--- config.mk ---
export PLATFORM = ihp-sg13g2
export DESIGN_NAME = wb_port_arbiter_flat
export DESIGN_NICKNAME = d
export VERILOG_FILES = /design/src/rtl/wb_port_arbiter_if.sv /design/src/rtl/wb_port_arbiter.sv /design/src/flat_wrapper.sv
export SDC_FILE = /design/constraint.sdc
export NUM_CORES = 1
export LEC_CHECK = 0
export ABC_AREA = 1
export BUFFER_PORTS_ARGS = -buffer_cell sg13g2_buf_2
export CORE_MARGIN = 20
export CORE_UTILIZATION = 45
export DETAILED_ROUTE_END_ITERATION = 8
export PLACE_DENSITY = 0.67
export SYNTH_ARGS = -nofsm -noshare
export SYNTH_HDL_FRONTEND = slang
export SYNTH_SLANG_ARGS = --single-unit
--- constraint.sdc ---
create_clock -name clk -period 1.25 [get_ports clk]
set_input_delay 0.125 -clock clk [delete_from_list [all_inputs] [get_ports clk]]
set_output_delay 0.125 -clock clk [all_outputs]
set_load 0.1 [all_outputs]
--- src/rtl/wb_port_arbiter_if.sv ---
// Write-back port bundle: ALU request, LSU handshake and the registered
// register-file write port. The arbiter takes the slave side.
interface wb_port_arbiter_if;
    logic        alu_write_req;
    logic [4:0]  alu_write_addr;
    logic [31:0] alu_write_data;
    logic        alu_stall;
    logic        lsu_valid;
    logic        lsu_ready;
    logic [4:0]  lsu_addr;
    logic [31:0] lsu_data;
    logic        rf_write_en;
    logic [4:0]  rf_write_addr;
    logic [31:0] rf_write_data;

    modport master (
        output alu_write_req, alu_write_addr, alu_write_data,
        output lsu_valid, lsu_addr, lsu_data,
        input  alu_stall, lsu_ready,
        input  rf_write_en, rf_write_addr, rf_write_data
    );

    modport slave (
        input  alu_write_req, alu_write_addr, alu_write_data,
        input  lsu_valid, lsu_addr, lsu_data,
        output alu_stall, lsu_ready,
        output rf_write_en, rf_write_addr, rf_write_data
    );
endinterface

--- src/rtl/wb_port_arbiter.sv ---
// Register-file write-port arbiter. The ALU has priority; LSU results queue
// in a small FIFO and bypass it when nothing else wants the port. A wait
// counter on the FIFO head stalls the ALU so that queued loads retire.
// Queued loads overwritten by a younger ALU write are killed but still pop.
module wb_port_arbiter #(
    parameter int FIFO_DEPTH = 2,
    parameter int MAX_WAIT   = 4
) (
    input  logic               clk,
    input  logic               reset_n,
    wb_port_arbiter_if.slave   bus
);
    localparam int PW = $clog2(FIFO_DEPTH);
    localparam int CW = PW + 1;
    localparam int WW = $clog2(MAX_WAIT + 1);

    logic [4:0]            q_addr [FIFO_DEPTH];
    logic [31:0]           q_data [FIFO_DEPTH];
    logic [FIFO_DEPTH-1:0] q_kill;
    logic [PW-1:0]         rd_ptr, wr_ptr;
    logic [CW-1:0]         count;
    logic [WW-1:0]         wait_cnt;

    logic full, nonempty, starve;
    logic gnt_fifo, gnt_alu, gnt_byp, push, pop, alu_kill;
    logic [FIFO_DEPTH-1:0] kill_hit;

    assign full      = (count == CW'(FIFO_DEPTH));
    assign nonempty  = (count != '0);
    assign starve    = nonempty && (wait_cnt == WW'(MAX_WAIT));

    assign bus.lsu_ready = !full;
    assign bus.alu_stall = starve && bus.alu_write_req;

    // Exactly one (or no) source owns the port each cycle.
    assign gnt_fifo = starve || (!bus.alu_write_req && nonempty);
    assign gnt_alu  = !starve && bus.alu_write_req;
    assign gnt_byp  = !starve && !bus.alu_write_req && !nonempty && bus.lsu_valid;
    assign pop      = gnt_fifo;
    assign push     = bus.lsu_valid && !full && !gnt_byp;
    assign alu_kill = gnt_alu && (bus.alu_write_addr != 5'd0);

    // Live entries whose destination the granted ALU write supersedes.
    always_comb begin
        kill_hit = '0;
        for (int i = 0; i < FIFO_DEPTH; i++) begin
            if (alu_kill && ({1'b0, PW'(i) - rd_ptr} < count) &&
                (q_addr[i] == bus.alu_write_addr))
                kill_hit[i] = 1'b1;
        end
    end

    // FIFO storage, pointers, occupancy and head wait counter.
    always_ff @(posedge clk or negedge reset_n) begin
        if (!reset_n) begin
            rd_ptr   <= '0;
            wr_ptr   <= '0;
            count    <= '0;
            q_kill   <= '0;
            wait_cnt <= '0;
            for (int i = 0; i < FIFO_DEPTH; i++) begin
                q_addr[i] <= '0;
                q_data[i] <= '0;
            end
        end else begin
            q_kill <= q_kill | kill_hit;
            if (push) begin
                q_addr[wr_ptr] <= bus.lsu_addr;
                q_data[wr_ptr] <= bus.lsu_data;
                // An entry pushed alongside a same-rd ALU write is already stale.
                q_kill[wr_ptr] <= alu_kill && (bus.lsu_addr == bus.alu_write_addr);
                wr_ptr         <= wr_ptr + 1'b1;
            end
            if (pop)
                rd_ptr <= rd_ptr + 1'b1;
            count <= count + CW'(push) - CW'(pop);
            if (pop || !nonempty)
                wait_cnt <= '0;
            else if (wait_cnt != WW'(MAX_WAIT))
                wait_cnt <= wait_cnt + 1'b1;
        end
    end

    // Registered write port; address/data hold when nobody is granted.
    always_ff @(posedge clk or negedge reset_n) begin
        if (!reset_n) begin
            bus.rf_write_en   <= 1'b0;
            bus.rf_write_addr <= '0;
            bus.rf_write_data <= '0;
        end else if (gnt_fifo) begin
            bus.rf_write_en   <= (q_addr[rd_ptr] != 5'd0) && !q_kill[rd_ptr];
            bus.rf_write_addr <= q_addr[rd_ptr];
            bus.rf_write_data <= q_data[rd_ptr];
        end else if (gnt_alu) begin
            bus.rf_write_en   <= (bus.alu_write_addr != 5'd0);
            bus.rf_write_addr <= bus.alu_write_addr;
            bus.rf_write_data <= bus.alu_write_data;
        end else if (gnt_byp) begin
            bus.rf_write_en   <= (bus.lsu_addr != 5'd0);
            bus.rf_write_addr <= bus.lsu_addr;
            bus.rf_write_data <= bus.lsu_data;
        end else begin
            bus.rf_write_en   <= 1'b0;
        end
    end
endmodule
--- src/flat_wrapper.sv ---
// flat-port wrapper written by rule: the top's interface ports become plain ports
module wb_port_arbiter_flat 
#(
    parameter int FIFO_DEPTH = 2,
    parameter int MAX_WAIT   = 4
)
  (clk, reset_n, bus_alu_write_req, bus_alu_write_addr, bus_alu_write_data, bus_lsu_valid, bus_lsu_addr, bus_lsu_data, bus_alu_stall, bus_lsu_ready, bus_rf_write_en, bus_rf_write_addr, bus_rf_write_data);
  wb_port_arbiter_if bus_i ();
  input  logic clk;
  input  logic reset_n;
  input wire logic [$bits(bus_i.alu_write_req)-1:0] bus_alu_write_req;
  input wire logic [$bits(bus_i.alu_write_addr)-1:0] bus_alu_write_addr;
  input wire logic [$bits(bus_i.alu_write_data)-1:0] bus_alu_write_data;
  input wire logic [$bits(bus_i.lsu_valid)-1:0] bus_lsu_valid;
  input wire logic [$bits(bus_i.lsu_addr)-1:0] bus_lsu_addr;
  input wire logic [$bits(bus_i.lsu_data)-1:0] bus_lsu_data;
  output wire logic [$bits(bus_i.alu_stall)-1:0] bus_alu_stall;
  output wire logic [$bits(bus_i.lsu_ready)-1:0] bus_lsu_ready;
  output wire logic [$bits(bus_i.rf_write_en)-1:0] bus_rf_write_en;
  output wire logic [$bits(bus_i.rf_write_addr)-1:0] bus_rf_write_addr;
  output wire logic [$bits(bus_i.rf_write_data)-1:0] bus_rf_write_data;
  assign bus_i.alu_write_req = bus_alu_write_req;
  assign bus_i.alu_write_addr = bus_alu_write_addr;
  assign bus_i.alu_write_data = bus_alu_write_data;
  assign bus_i.lsu_valid = bus_lsu_valid;
  assign bus_i.lsu_addr = bus_lsu_addr;
  assign bus_i.lsu_data = bus_lsu_data;
  assign bus_alu_stall = bus_i.alu_stall;
  assign bus_lsu_ready = bus_i.lsu_ready;
  assign bus_rf_write_en = bus_i.rf_write_en;
  assign bus_rf_write_addr = bus_i.rf_write_addr;
  assign bus_rf_write_data = bus_i.rf_write_data;
  wb_port_arbiter #(.FIFO_DEPTH(FIFO_DEPTH), .MAX_WAIT(MAX_WAIT)) u_core (.clk(clk), .reset_n(reset_n), .bus(bus_i));
endmodule
# Word level (Yosys, flattened, before mapping)
# Index checks and enable logic that the tools add are counted.
# word_totals
ff_bits,121
input_bits,78
out_inout_bits,40
wordCells,99
# classes
addsub,7
n_lt_le_gt_ge,8
n_eq_ne,6
n_mux,31
bitwise,3
n_reduce_logical,32
# ops
operator,count
$mux W32,7
$bwmux W64,1
$mux W5,7
$demux W32 S1,1
$logic_and A1 B1 Y1,18
$eq A5 B5 Y1,3
$reduce_bool A5 Y1,3
$bwmux W10,1
$mux W1,8
$logic_not A1 Y1,6
$mux W3,2
$demux W5 S1,1
$ge A2 B2 Y1 const B,2
$lt A1 B2 Y1,2
$lt A1 B2 Y1 const B,2
$not A1 Y2,2
$reduce_bool A2 Y1,2
$add A3 B1 Y3 const B,1
$eq A3 B3 Y1 const B,1
$ne A3 B3 Y1 const B,1
$reduce_bool A3 Y1,1
$add A1 B1 Y1 const B,2
$add A2 B1 Y2,1
$bwmux W2,1
9 further kinds,11

# Depth between registers and ports, before layout
# Gate-level depths: netlist (run 1).
# depth
word_depth,11
ltp_mapped,11
ltp_nobuf,9

# Least setup slack after synthesis (run 1)
# OpenSTA, ideal clock, no wires.
# synth_path
kind,reg2out
from,register u_core.count[1]
to,output port bus_alu_stall
arrival_time_ns,1.258
t_required_ns,1.125
slack_ns,-0.133
path_stages_with_launch,7
n_path_buf,2
cell_sequence,dfrbpq_1 inv_1 nand2_1 nand3_1 buf_2 buf_1 nor2_1
# synth_via
elab_chain_len,3
# synth_rtl
item,line_no,rtl
from (decl),wb_port_arbiter.sv:21,logic [CW-1:0] count;
from (signal assigned),wb_port_arbiter.sv:76,count <= count + CW'(push) - CW'(pop);
$reduce_bool A2 Y1,wb_port_arbiter.sv:29,assign nonempty = (count != '0);
$logic_and A1 B1 Y1,wb_port_arbiter.sv:30,assign starve = nonempty && (wait_cnt == WW'(MAX_WAIT));
$logic_and A1 B1 Y1,wb_port_arbiter.sv:33,assign bus.alu_stall = starve && bus.alu_write_req;
to (decl),flat_wrapper.sv:17,output wire logic [$bits(bus_i.alu_stall)-1:0] bus_alu_stall;
# No other way between the ends.

# Worst setup path after layout (run 1)
# Ends and elaborated chain as after synthesis.

==> results of run 1 <==
## cell families after synthesis
kind of cell,after synthesis,synth area share [%]
simple gates,410,27.6
xor+xnor,12,1.49
buf+inv,116,8.14
flops,121,50.6
compound gates,157,12.2
## power by group through the flow
stage | Combinational (µW) | Sequential (µW) | Clock, µW
after floorplan | 2870 | 10300 | 0
after global placement | 6380 | 8440 | 0
after detailed placement | 6460 | 8440 | 0
after CTS | 6570 | 8430 | 5360
after global routing | 7170 | 8570 | 5550
final | 6580 | 8410 | 5320
## synthesized netlist by cell type (2+ instances only)
master / number / share of area, %
nand2_1: 213 / 13
dfrbpq_1: 121 / 51
nand3_1: 82 / 6.4
o21ai_1: 80 / 6.2
a21oi_1: 77 / 6.0
nor2_1: 67 / 4.2
inv_1: 56 / 2.6
nand2b_1: 32 / 2.5
buf_1: 26 / 1.6
buf_4: 15 / 1.9
buf_2: 12 / 0.93
xnor2_1: 6 / 0.74
xor2_1: 6 / 0.74
buf_8: 5 / 1.0
nand2_2: 4 / 0.37
nor2_2: 4 / 0.37
nor3_1: 4 / 0.31
nor2b_1: 3 / 0.23
inv_2: 2 / 0.12
## what timing repair did
action,in CTS,in global routing
gates resized for setup,12,15
pin swaps,1,4
hold buffers,37,0
hold endpoints to repair,74,0
gates cloned,0,0
setup endpoints to repair,3,42
setup buffers,7,7
## worst min path at each step
| stage | to | slack (ns) | depth (start not counted) |
|---|---|---|---|
| 2_1_floorplan | u_core.bus.rf_write_addr[0]$_DFFE_PN0P_ | 0.22 | 0 |
| 3_5_place_dp | u_core.wait_cnt[0]$_DFF_PN0_ | 0.27 | 1 |
| 3_3_place_gp | u_core.wait_cnt[0]$_DFF_PN0_ | 0.27 | 1 |
| 6_report | u_core.wr_ptr$_DFFE_PN0P_ | 0.03 | 3 |
| 4_1_cts | u_core.bus.rf_write_data[11]$_DFFE_PN0P_ | 0.02 | 5 |
| 5_1_grt | u_core.bus.rf_write_data[12]$_DFFE_PN0P_ | 0.03 | 5 |
## tightest hold or removal path, stage by stage
cell	delay (ns)
buf_2	0.07
nand3_1	0.08
xnor2_1	0.07
## cell type report
cell class	instances	area share, %
multi-input combinational	579	31.1
timing repair buffer	288	18.8
clock buffer	49	9.67
sequential	121	38.1
clock inverter	7	0.245
inverter	58	2.10
## sequential cells by signal, indices dropped and copies added (netlist names)
register                  cells
u_core.wait_cnt               3
u_core.q_addr                10
u_core.bus.rf_write_en        1
u_core.q_kill                 2
u_core.bus.rf_write_addr      5
u_core.rd_ptr                 1
u_core.count                  2
u_core.q_data                64
u_core.wr_ptr                 1
u_core.bus.rf_write_data     32
## routing by layer
layer	vias up	track usage [%]	routed length (µm)
Metal4	2	0	222
Metal1	3298	-	-
Metal3	50	14.0	11400
Metal2	2631	21.0	14200
Metal5	-	0	30
## stage by stage
| stage | setup TNS (ns) | hold slack, ns | power (µW) | instance area (µm²) | utilization (%) |
|---|---|---|---|---|---|
| global placement | -0.339 | 0.274 | 14800 | 13200 | 53.1 |
| detailed placement | -0.364 | 0.273 | 14900 | 13200 | 53.1 |
| CTS | -0.0109 | 0.0155 | 20400 | 15500 | 62.1 |
| finish | 0 | 0.0335 | 20300 | 15600 | 62.4 |
| floorplan | 0 | 0.222 | 13200 | 11700 | - |
| global route | -0.116 | 0.0278 | 21300 | 15600 | 62.4 |
==> qor.csv, run 1 <==
metric,value,unit
status,"complete, but fails checks",
failing checks,max-fanout violations,
Critical Path Stages,6,
layout cell share with drive strength beyond 1,20.8,%
cts bufs inserted,49,
Avg WL per Cell,23.5,µm
fin nets,1175,
Worst Tran Pin Value,0.242,ns
Buf/Inv on CP,3,
DP Worst Slack,-0.0597,ns
Detailed Place HPWL,19300,µm
unrepaired setup endpoints after global routing,yes,
final non-filler cell total,1102,
Ys Warns,1,
R2R Setup Slk,0.08,ns
post-DR vias/cell,5.43,
register area share after synthesis,50.6,%
CTS tree,done,
Netlist cell types,20,
WL final,25800,µm
clock power share,26.2,%
maximum number of pins on one net before global-route repair,17,
minimum setup slack in the final design,0.0214,ns
WP data arrival,1.10,ns
f_max,814,MHz
Ports,118,
synthesized netlist net count,894,
routability cong.,0.518,
Post-Synthesis Cells,816,
First-pass DRT Iterations,4,
vias in the first global route,6349,
number of max-cap violations,0,
HP Class,primary input to flip-flop,
period utilisation layout,98.3,%
Post-Syn Area per Cell,14.3,µm²
Crit path required time,1.12,ns
P&R area growth vs syn,32.9,%
clock latency on the worst-skew pair,0.36,ns
die extent in y,201,µm
deepest level of the CTS H-tree,5,
Antenna diodes,0,
Std-Cell Rows,41,
FF-to-FF End,u_core.bus.rf_write_addr[1]$_DFFE_PN0P_,
Comb power frac,32.4,%
initial antenna violation count,0,
most common flop cell mapped by yosys,dfrbpq_1,
#FFs+latches synth,121,
multi-input logic area,4840,µm²
VDD IR max,23500,µV
Worst R2R Path Depth,12,
core area,24900,µm²
largest delay contributor family on the critical path,buffers and inverters,
Setup crit end,bus_alu_stall,
Initial Util,47.0,%
Final ANT Viol Nets,0,
Final min period,1.23,ns
clock sinks,121,
Critical Path Fanout Max,4,
Startpoint Class,flip-flop,
"commonest non-fill, non-tap cell in the layout",nand2_1,
Sw Share,32.8,%
pwr dens,1310,nW/µm²
P_leak,0.708,µW
Inst Count DP,997,
source of the worst hold timing path,bus_lsu_valid,
crit path launch,u_core.count[1]$_DFF_PN0_,
area of the die,40500,µm²
first-pass GRT wire length,40100,µm
fill count,1274,
critical path type,flip-flop to output pin,
internal power,13600,µW
total area of sequential cells,5930,µm²
Max clock buf depth,3,
number of buffers added on ports,117,
Reg power frac,41.4,%
Clock Tree Root,buf_8,
Tapcells,0,
worst path cell trace,"inv_2, nand2_2, nand3_1, buf_4, nor2_2, buf_16",
Final setup viols,0,
total gr overflow,0,
max-fanout violation count,1,
crit-path max cell delay,0.21,ns
all-layer global routing usage,8.58,%
# DRC,0,
"CTS clk-pin slew, worst paths",0.02,ns
Slew Limit Headroom,90.4,%
Starting DRT DRC Count,267,
clk_skew,0.00633,ns
Die Width,201,µm
switching pwr,6660,µW
fin. max-slew vios,0,
Mapped Area,11700,µm²
Vias,5981,
Final Hold Fails,0,
"commonest cells after routing, fill and taps aside","nand2_1 (212), buf_2 (140), dfrbpq_1 (118)",
critical path's slowest cell,dfrbpq_2,
Worst Setup End Kind,output pin,
reg2reg start,u_core.count[1]$_DFF_PN0_,
Note: power is estimated with default switching activity, not from simulation.
==> run 2, diff against run 1 <==
--- a/config.mk
+++ b/config.mk
@@ -7,8 +7,8 @@
 export LEC_CHECK = 0
 export ABC_AREA = 1
 export BUFFER_PORTS_ARGS = -buffer_cell sg13g2_buf_2
-export CORE_MARGIN = 20
 export CORE_UTILIZATION = 45
+export CTS_CLUSTER_SIZE = 4
 export DETAILED_ROUTE_END_ITERATION = 8
 export PLACE_DENSITY = 0.67
 export SYNTH_ARGS = -nofsm -noshare
==> qor.csv, run 2 (synthesis gave the netlist of run 1 again) <==
metric,value,unit,change
FF-to-FF End,u_core.bus.rf_write_data[10]$_DFFE_PN0P_,,was u_core.bus.rf_write_addr[1]$_DFFE_PN0P_
largest delay contributor family on the critical path,simple AND/OR/NAND/NOR gates,,was buffers and inverters
core area,25500,µm²,was 24900 µm²
P_leak,0.738,µW,was 0.708 µW
fin. max-slew vios,0,,unchanged
Vias,6134,,was 5981
unrepaired setup endpoints after global routing,yes,,unchanged
Worst Tran Pin Value,0.244,ns,was 0.242 ns
# DRC,0,,unchanged
"commonest non-fill, non-tap cell in the layout",nand2_1,,unchanged
clock latency on the worst-skew pair,0.37,ns,was 0.36 ns
final non-filler cell total,1095,,was 1102
die extent in y,196,µm,was 201 µm
HP Class,primary input to flip-flop,,unchanged
Final setup viols,3,,was 0
Tapcells,0,,unchanged
Detailed Place HPWL,19300,µm,about the same
fin nets,1168,,was 1175
number of max-cap violations,0,,unchanged
R2R Setup Slk,-0.02,ns,was 0.08 ns
crit path launch,u_core.wait_cnt[0]$_DFF_PN0_,,was u_core.count[1]$_DFF_PN0_
switching pwr,6730,µW,was 6660 µW
"commonest cells after routing, fill and taps aside","nand2_1 (212), buf_2 (145), dfrbpq_1 (117)",,"was nand2_1 (212), buf_2 (140), dfrbpq_1 (118)"
clk_skew,0.00885,ns,was 0.00633 ns
all-layer global routing usage,9.20,%,was 8.58%
Pwr Total,20400,µW,was 20300 µW
Setup crit end,u_core.bus.rf_write_data[10]$_DFFE_PN0P_,,was bus_alu_stall
clock power share,26.2,%,about the same
P&R area growth vs syn,33.3,%,was 32.9%
critical path's slowest cell,dfrbpq_2,,unchanged
VDD IR max,21500,µV,was 23500 µV
Sw Share,33.0,%,was 32.8%
Crit path required time,1.51,ns,was 1.12 ns
Antenna diodes,0,,unchanged
total gr overflow,0,,unchanged
Max clock buf depth,3,,unchanged
fill count,1370,,was 1274
layout cell share with drive strength beyond 1,21.5,%,was 20.8%
failing checks,"max-fanout violations, negative setup slack",,was max-fanout violations
internal power,13700,µW,was 13600 µW
deepest level of the CTS H-tree,5,,unchanged
first-pass GRT wire length,41200,µm,was 40100 µm
top flop regs,"u_core.q_data (64), u_core.bus.rf_write_data (32), u_core.q_addr (10)",,unchanged
maximum number of pins on one net before global-route repair,17,,unchanged
routability cong.,0.501,,was 0.518
Final ANT Viol Nets,0,,unchanged
Worst R2R Path Depth,10,,was 12
vias in the first global route,6380,,was 6349
WL final,26100,µm,was 25800 µm
Std-Cell Rows,42,,was 41
worst path cell trace,"nor2_2, nand3_1, buf_8, buf_1, buf_8, buf_8, nand3_1, nand3_1, nand2_1, nand2_1",,"was inv_2, nand2_2, nand3_1, buf_4, nor2_2, buf_16"
Final min period,1.27,ns,was 1.23 ns
CTS tree,done,,unchanged
cts bufs inserted,49,,unchanged
Avg WL per Cell,23.9,µm,was 23.5 µm
total area of sequential cells,5930,µm²,about the same
Slew Limit Headroom,90.3,%,was 90.4%
Inst Count DP,995,,was 997
Critical Path Fanout Max,8,,was 4
largest register by flop count,u_core.q_data,,unchanged
Worst Setup End Kind,flip-flop,,was output pin
Comb power frac,32.6,%,was 32.4%
area of the die,38500,µm²,was 40500 µm²
WP data arrival,1.53,ns,was 1.10 ns
Starting DRT DRC Count,317,,was 267
clock sinks,121,,unchanged
max reg flops,64,,unchanged
period utilisation layout,102,%,was 98.3%
First-pass DRT Iterations,4,,unchanged
Buf/Inv on CP,4,,was 3
minimum setup slack in the final design,-0.0244,ns,was 0.0214 ns
f_max,785,MHz,was 814 MHz
initial antenna violation count,0,,unchanged
"CTS clk-pin slew, worst paths",0.02,ns,about the same
number of buffers added on ports,117,,unchanged
Critical Path Stages,10,,was 6
Reg power frac,41.2,%,was 41.4%
max-fanout violation count,1,,unchanged
Die Width,196,µm,was 201 µm
multi-input logic area,4840,µm²,unchanged
Final Hold Fails,0,,unchanged
status,"complete, but fails checks",,unchanged
crit-path max cell delay,0.18,ns,was 0.21 ns
pwr dens,1310,nW/µm²,about the same
post-DR vias/cell,5.60,,was 5.43
Startpoint Class,flip-flop,,unchanged
reg2reg start,u_core.wait_cnt[0]$_DFF_PN0_,,was u_core.count[1]$_DFF_PN0_
Initial Util,45.9,%,was 47.0%
Ports,118,,unchanged
Clock Tree Root,buf_8,,unchanged
critical path type,flip-flop to flip-flop,,was flip-flop to output pin
## run 2: changes by cell type in the layout (fill, tap and decap cells not counted)
cell / change
buf_2: +5
dfrbpq_1: -1
buf_1: -11
buf_4: -10
buf_8: +10
dlygate4sd3_1: -1
dfrbpq_2: +1
## run 2: layer usage
metal | track usage, % | part of all wire (%) | vias up | wire, µm
Metal4 | 0.0461 | 2.3 | 2 | 610
Metal5 | 0 | 0.065 | - | 17
Metal1 | - | - | 3285 | -
Metal2 | 23.4 | 54 | 2741 | 14000
Metal3 | 14.4 | 44 | 106 | 11500
## run 2: worst min path at each step
| stage | endpoint | from | cells after the start |
|---|---|---|---|
| floorplan | u_core.bus.rf_write_addr[0]$_DFFE_PN0P_ | reset_n | 0 |
| global placement | u_core.wait_cnt[0]$_DFF_PN0_ | u_core.wait_cnt[0]$_DFF_PN0_ | 1 |
| detailed placement | u_core.wait_cnt[0]$_DFF_PN0_ | u_core.wait_cnt[0]$_DFF_PN0_ | 1 |
| CTS | u_core.q_addr[9]$_DFFE_PN0P_ | bus_lsu_addr[4] | 3 |
| global route | u_core.q_addr[9]$_DFFE_PN0P_ | bus_lsu_addr[4] | 3 |
| finish | u_core.q_addr[9]$_DFFE_PN0P_ | bus_lsu_addr[4] | 3 |
## run 2: layout make-up
type                    instances  share of cell area, %
flip-flops and latches        121                   38.0
clock inverters                 7                  0.244
repair buffers                281                   19.0
inverters                      58                   2.09
clock buffers                  49                   9.64
multi-input cells             579                   31.0
## run 2: per-stage QoR
stage	area, µm²	utilization (%)	worst slack (ns)	hold WS, ns	TNS, ns
final	15600	61.1	-0.0244	0.0121	-0.0481
after global routing	15600	61.1	-0.101	0.0159	-0.937
after CTS	15600	61.0	-0.0144	0.000672	-0.0144
after detailed placement	13400	52.3	-0.0503	0.276	-0.220
after global placement	13300	52.3	0.0488	0.268	0
after floorplan	11700	-	0.0311	0.222	0
## run 2: power groups by stage
stage	combinational (µW)	sequential, µW	clock (µW)
after floorplan	2870	10300	0
after global placement	6380	8420	0
after detailed placement	6470	8430	0
after CTS	6640	8420	5370
after global routing	7250	8540	5590
final	6650	8410	5340
## run 2: what timing repair did
| item | in CTS | in global routing |
|---|---|---|
| setup endpoints to repair | 10 | 48 |
| gates resized for setup | 9 | 12 |
| setup buffers | 8 | 2 |
| pin swaps | 4 | 2 |
| hold buffers | 36 | 0 |
| endpoints found under the hold margin | 70 | 0 |
## run 2: worst reg2reg max path: stages, from the launching register on
cell	delay (ns)
dfrbpq_2	0.18
nor2_2	0.09
nand3_1	0.16
buf_8	0.12
buf_1	0.15
buf_8	0.12
buf_8	0.08
nand3_1	0.04
nand3_1	0.10
nand2_1	0.06
nand2_1	0.04
==> run 3, diff against run 2 <==
--- a/config.mk
+++ b/config.mk
@@ -8,9 +8,9 @@
 export ABC_AREA = 1
 export BUFFER_PORTS_ARGS = -buffer_cell sg13g2_buf_2
 export CORE_UTILIZATION = 45
-export CTS_CLUSTER_SIZE = 4
 export DETAILED_ROUTE_END_ITERATION = 8
-export PLACE_DENSITY = 0.67
+export PLACE_DENSITY = 0.7
+export SKIP_CTS_REPAIR_TIMING = 1
 export SYNTH_ARGS = -nofsm -noshare
 export SYNTH_HDL_FRONTEND = slang
 export SYNTH_SLANG_ARGS = --single-unit
==> constraint.sdc (replaced) <==
create_clock -name clk -period 1 [get_ports clk]
set_input_delay 0.1 -clock clk [delete_from_list [all_inputs] [get_ports clk]]
set_output_delay 0.1 -clock clk [all_outputs]
set_load 0.1 [all_outputs]
==> qor.csv, run 3 (synthesis gave the netlist of run 1 again) <==
metric,value,unit,change
status,"complete, but fails checks",,unchanged
failing checks,"max-fanout violations, negative setup slack",,unchanged
WL final,26500,µm,was 26100 µm
initial antenna violation count,0,,unchanged
routability cong.,0.508,,was 0.501
maximum number of pins on one net before global-route repair,17,,unchanged
Final min period,1.34,ns,
VDD IR max,28800,µV,was 21500 µV
clk_skew,0.00759,ns,was 0.00885 ns
Initial Util,45.9,%,unchanged
pwr dens,1580,nW/µm²,was 1310 nW/µm²
P_leak,0.683,µW,was 0.738 µW
Startpoint Class,flip-flop,,unchanged
Critical Path Fanout Max,4,,was 8
Crit path required time,0.90,ns,was 1.51 ns
DR WL Metal4,411,µm,was 610 µm
final non-filler cell total,1135,,was 1095
Comb power frac,37.1,%,was 32.6%
fill count,1219,,was 1370
internal power,18400,µW,was 13700 µW
first-pass GRT wire length,40100,µm,was 41200 µm
CTS tree,done,,unchanged
Inst Count DP,1007,,was 995
period utilisation layout,134,%,
switching pwr,8920,µW,was 6730 µW
Pwr Total,27300,µW,was 20400 µW
top flop regs,"u_core.q_data (64), u_core.bus.rf_write_data (32), u_core.q_addr (10)",,unchanged
clock power share,24.3,%,was 26.2%
max-fanout violation count,1,,unchanged
layout cell share with drive strength beyond 1,33.4,%,was 21.5%
Antenna diodes,0,,unchanged
deepest level of the CTS H-tree,5,,unchanged
largest register by flop count,u_core.q_data,,unchanged
die extent in y,196,µm,unchanged
Die Width,196,µm,unchanged
Clock Tree Root,buf_8,,unchanged
vias in the first global route,6300,,was 6380
max reg flops,64,,unchanged
Metal3 wire len,11700,µm,was 11500 µm
Ports,118,,unchanged
Reg power frac,38.6,%,was 41.2%
area of the die,38500,µm²,unchanged
core area,25500,µm²,unchanged
Avg WL per Cell,23.3,µm,was 23.9 µm
clock latency on the worst-skew pair,0.37,ns,about the same
fin. max-slew vios,0,,unchanged
number of buffers added on ports,117,,unchanged
cts bufs inserted,49,,unchanged
Tapcells,0,,unchanged
number of max-cap violations,0,,unchanged
P&R area growth vs syn,48.1,%,was 33.3%
Slew Limit Headroom,91.0,%,was 90.3%
First-pass DRT Iterations,4,,unchanged
critical path type,flip-flop to output pin,,was flip-flop to flip-flop
all-layer global routing usage,8.89,%,was 9.20%
Final ANT Viol Nets,0,,unchanged
Std-Cell Rows,42,,unchanged
Worst Setup End Kind,output pin,,was flip-flop
HP Class,primary input to flip-flop,,unchanged
minimum setup slack in the final design,-0.338,ns,was -0.0244 ns
Vias,6142,,was 6134
Detailed Place HPWL,19300,µm,about the same
unrepaired setup endpoints after global routing,yes,,unchanged
Starting DRT DRC Count,305,,was 317
"commonest cells after routing, fill and taps aside","nand2_1 (178), buf_2 (149), dfrbpq_1 (117)",,"was nand2_1 (212), buf_2 (145), dfrbpq_1 (117)"
Max clock buf depth,3,,unchanged
fin util,67.9,%,was 61.1%
post-DR vias/cell,5.41,,was 5.60
fin nets,1207,,was 1168
"CTS clk-pin slew, worst paths",0.02,ns,about the same
clock sinks,121,,unchanged
Routed Metal2 length,14300,µm,was 14000 µm
Sw Share,32.6,%,was 33.0%
total gr overflow,0,,unchanged
Worst Tran Pin Value,0.227,ns,was 0.244 ns
"commonest non-fill, non-tap cell in the layout",nand2_1,,unchanged
Final Hold Fails,0,,unchanged
f_max,747,MHz,
WP data arrival,1.24,ns,was 1.53 ns
# DRC,0,,unchanged
Final setup viols,117,,was 3
setup_tns,-14.61,ns,was -0.0481 ns
-- run 3: cell types whose count changed in the layout (fill, tap and decap cells not counted), moves of 2 or more --
| cell | delta |
|---|---|
| a21oi_1 | -55 |
| a21oi_2 | +55 |
| buf_1 | -14 |
| buf_16 | +10 |
| buf_2 | +4 |
| buf_4 | +2 |
| buf_8 | +35 |
| dlygate4sd3_1 | +3 |
| nand2_1 | -34 |
| nand2_2 | +34 |
| nor2_1 | -4 |
| nor2_2 | +4 |
-- run 3: per-stage QoR --
| stage | setup slack, ns | area, µm² | hold WS, ns |
|---|---|---|---|
| floorplan | -0.137 | 12100 | 0.193 |
| global placement | -0.0649 | 14300 | 0.274 |
| detailed placement | -0.143 | 14300 | 0.277 |
| CTS | -0.480 | 15800 | -0.0875 |
| global route | -0.429 | 17300 | 0.00233 |
| finish | -0.338 | 17300 | 0.0165 |
-- run 3: cell type report --
type                    count  area [µm²]  area share [%]
repair buffers            320        4250            24.5
clock inverters             7        38.1           0.220
multi-input cells         579        5270            30.4
clock buffers              50        1510            8.72
flip-flops and latches    121        5930            34.2
inverters                  58         330            1.90
-- run 3: critical path, stage by stage, from the launching register on --
cell	delay [ns]
dfrbpq_2	0.20
inv_4	0.03
nand2_2	0.04
nand3_1	0.17
buf_2	0.15
buf_8	0.08
nor2_2	0.09
buf_16	0.11
-- run 3: layer usage --
layer	share of wire, %	GRT usage (%)	vias up
Metal5	0	0	-
Metal3	44	14.9	61
Metal1	-	-	3361
Metal4	1.6	0.0691	0
Metal2	54	21.3	2720
-- run 3: path summary, 6_finish.rpt --
check / depth (start not counted) / start / to / slack (ns)
setup / recovery: 7 / u_core.count[1]$_DFF_PN0_ / bus_alu_stall / -0.34
hold / removal: 5 / bus_alu_write_data[2] / u_core.bus.rf_write_data[2]$_DFFE_PN0P_ / 0.02
setup reg to reg: 9 / u_core.count[1]$_DFF_PN0_ / u_core.q_data[27]$_DFFE_PN0P_ / -0.18
hold reg to reg: 2 / u_core.q_data[7]$_DFFE_PN0P_ / u_core.q_data[7]$_DFFE_PN0P_ / 0.28
max in group asynchronous: 3 / reset_n / u_core.bus.rf_write_data[28]$_DFFE_PN0P_ / 0.64
min in group asynchronous: 1 / reset_n / u_core.q_data[58]$_DFFE_PN0P_ / 0.04
-- run 3: power by group through the flow --
stage	Clock, µW	Combinational (µW)	Sequential (µW)
2_1_floorplan	0	4100	12900
3_3_place_gp	0	8920	10500
6_report	6640	10100	10500
5_1_grt	6940	10900	10700
4_1_cts	6690	9080	10500
3_5_place_dp	0	9040	10500
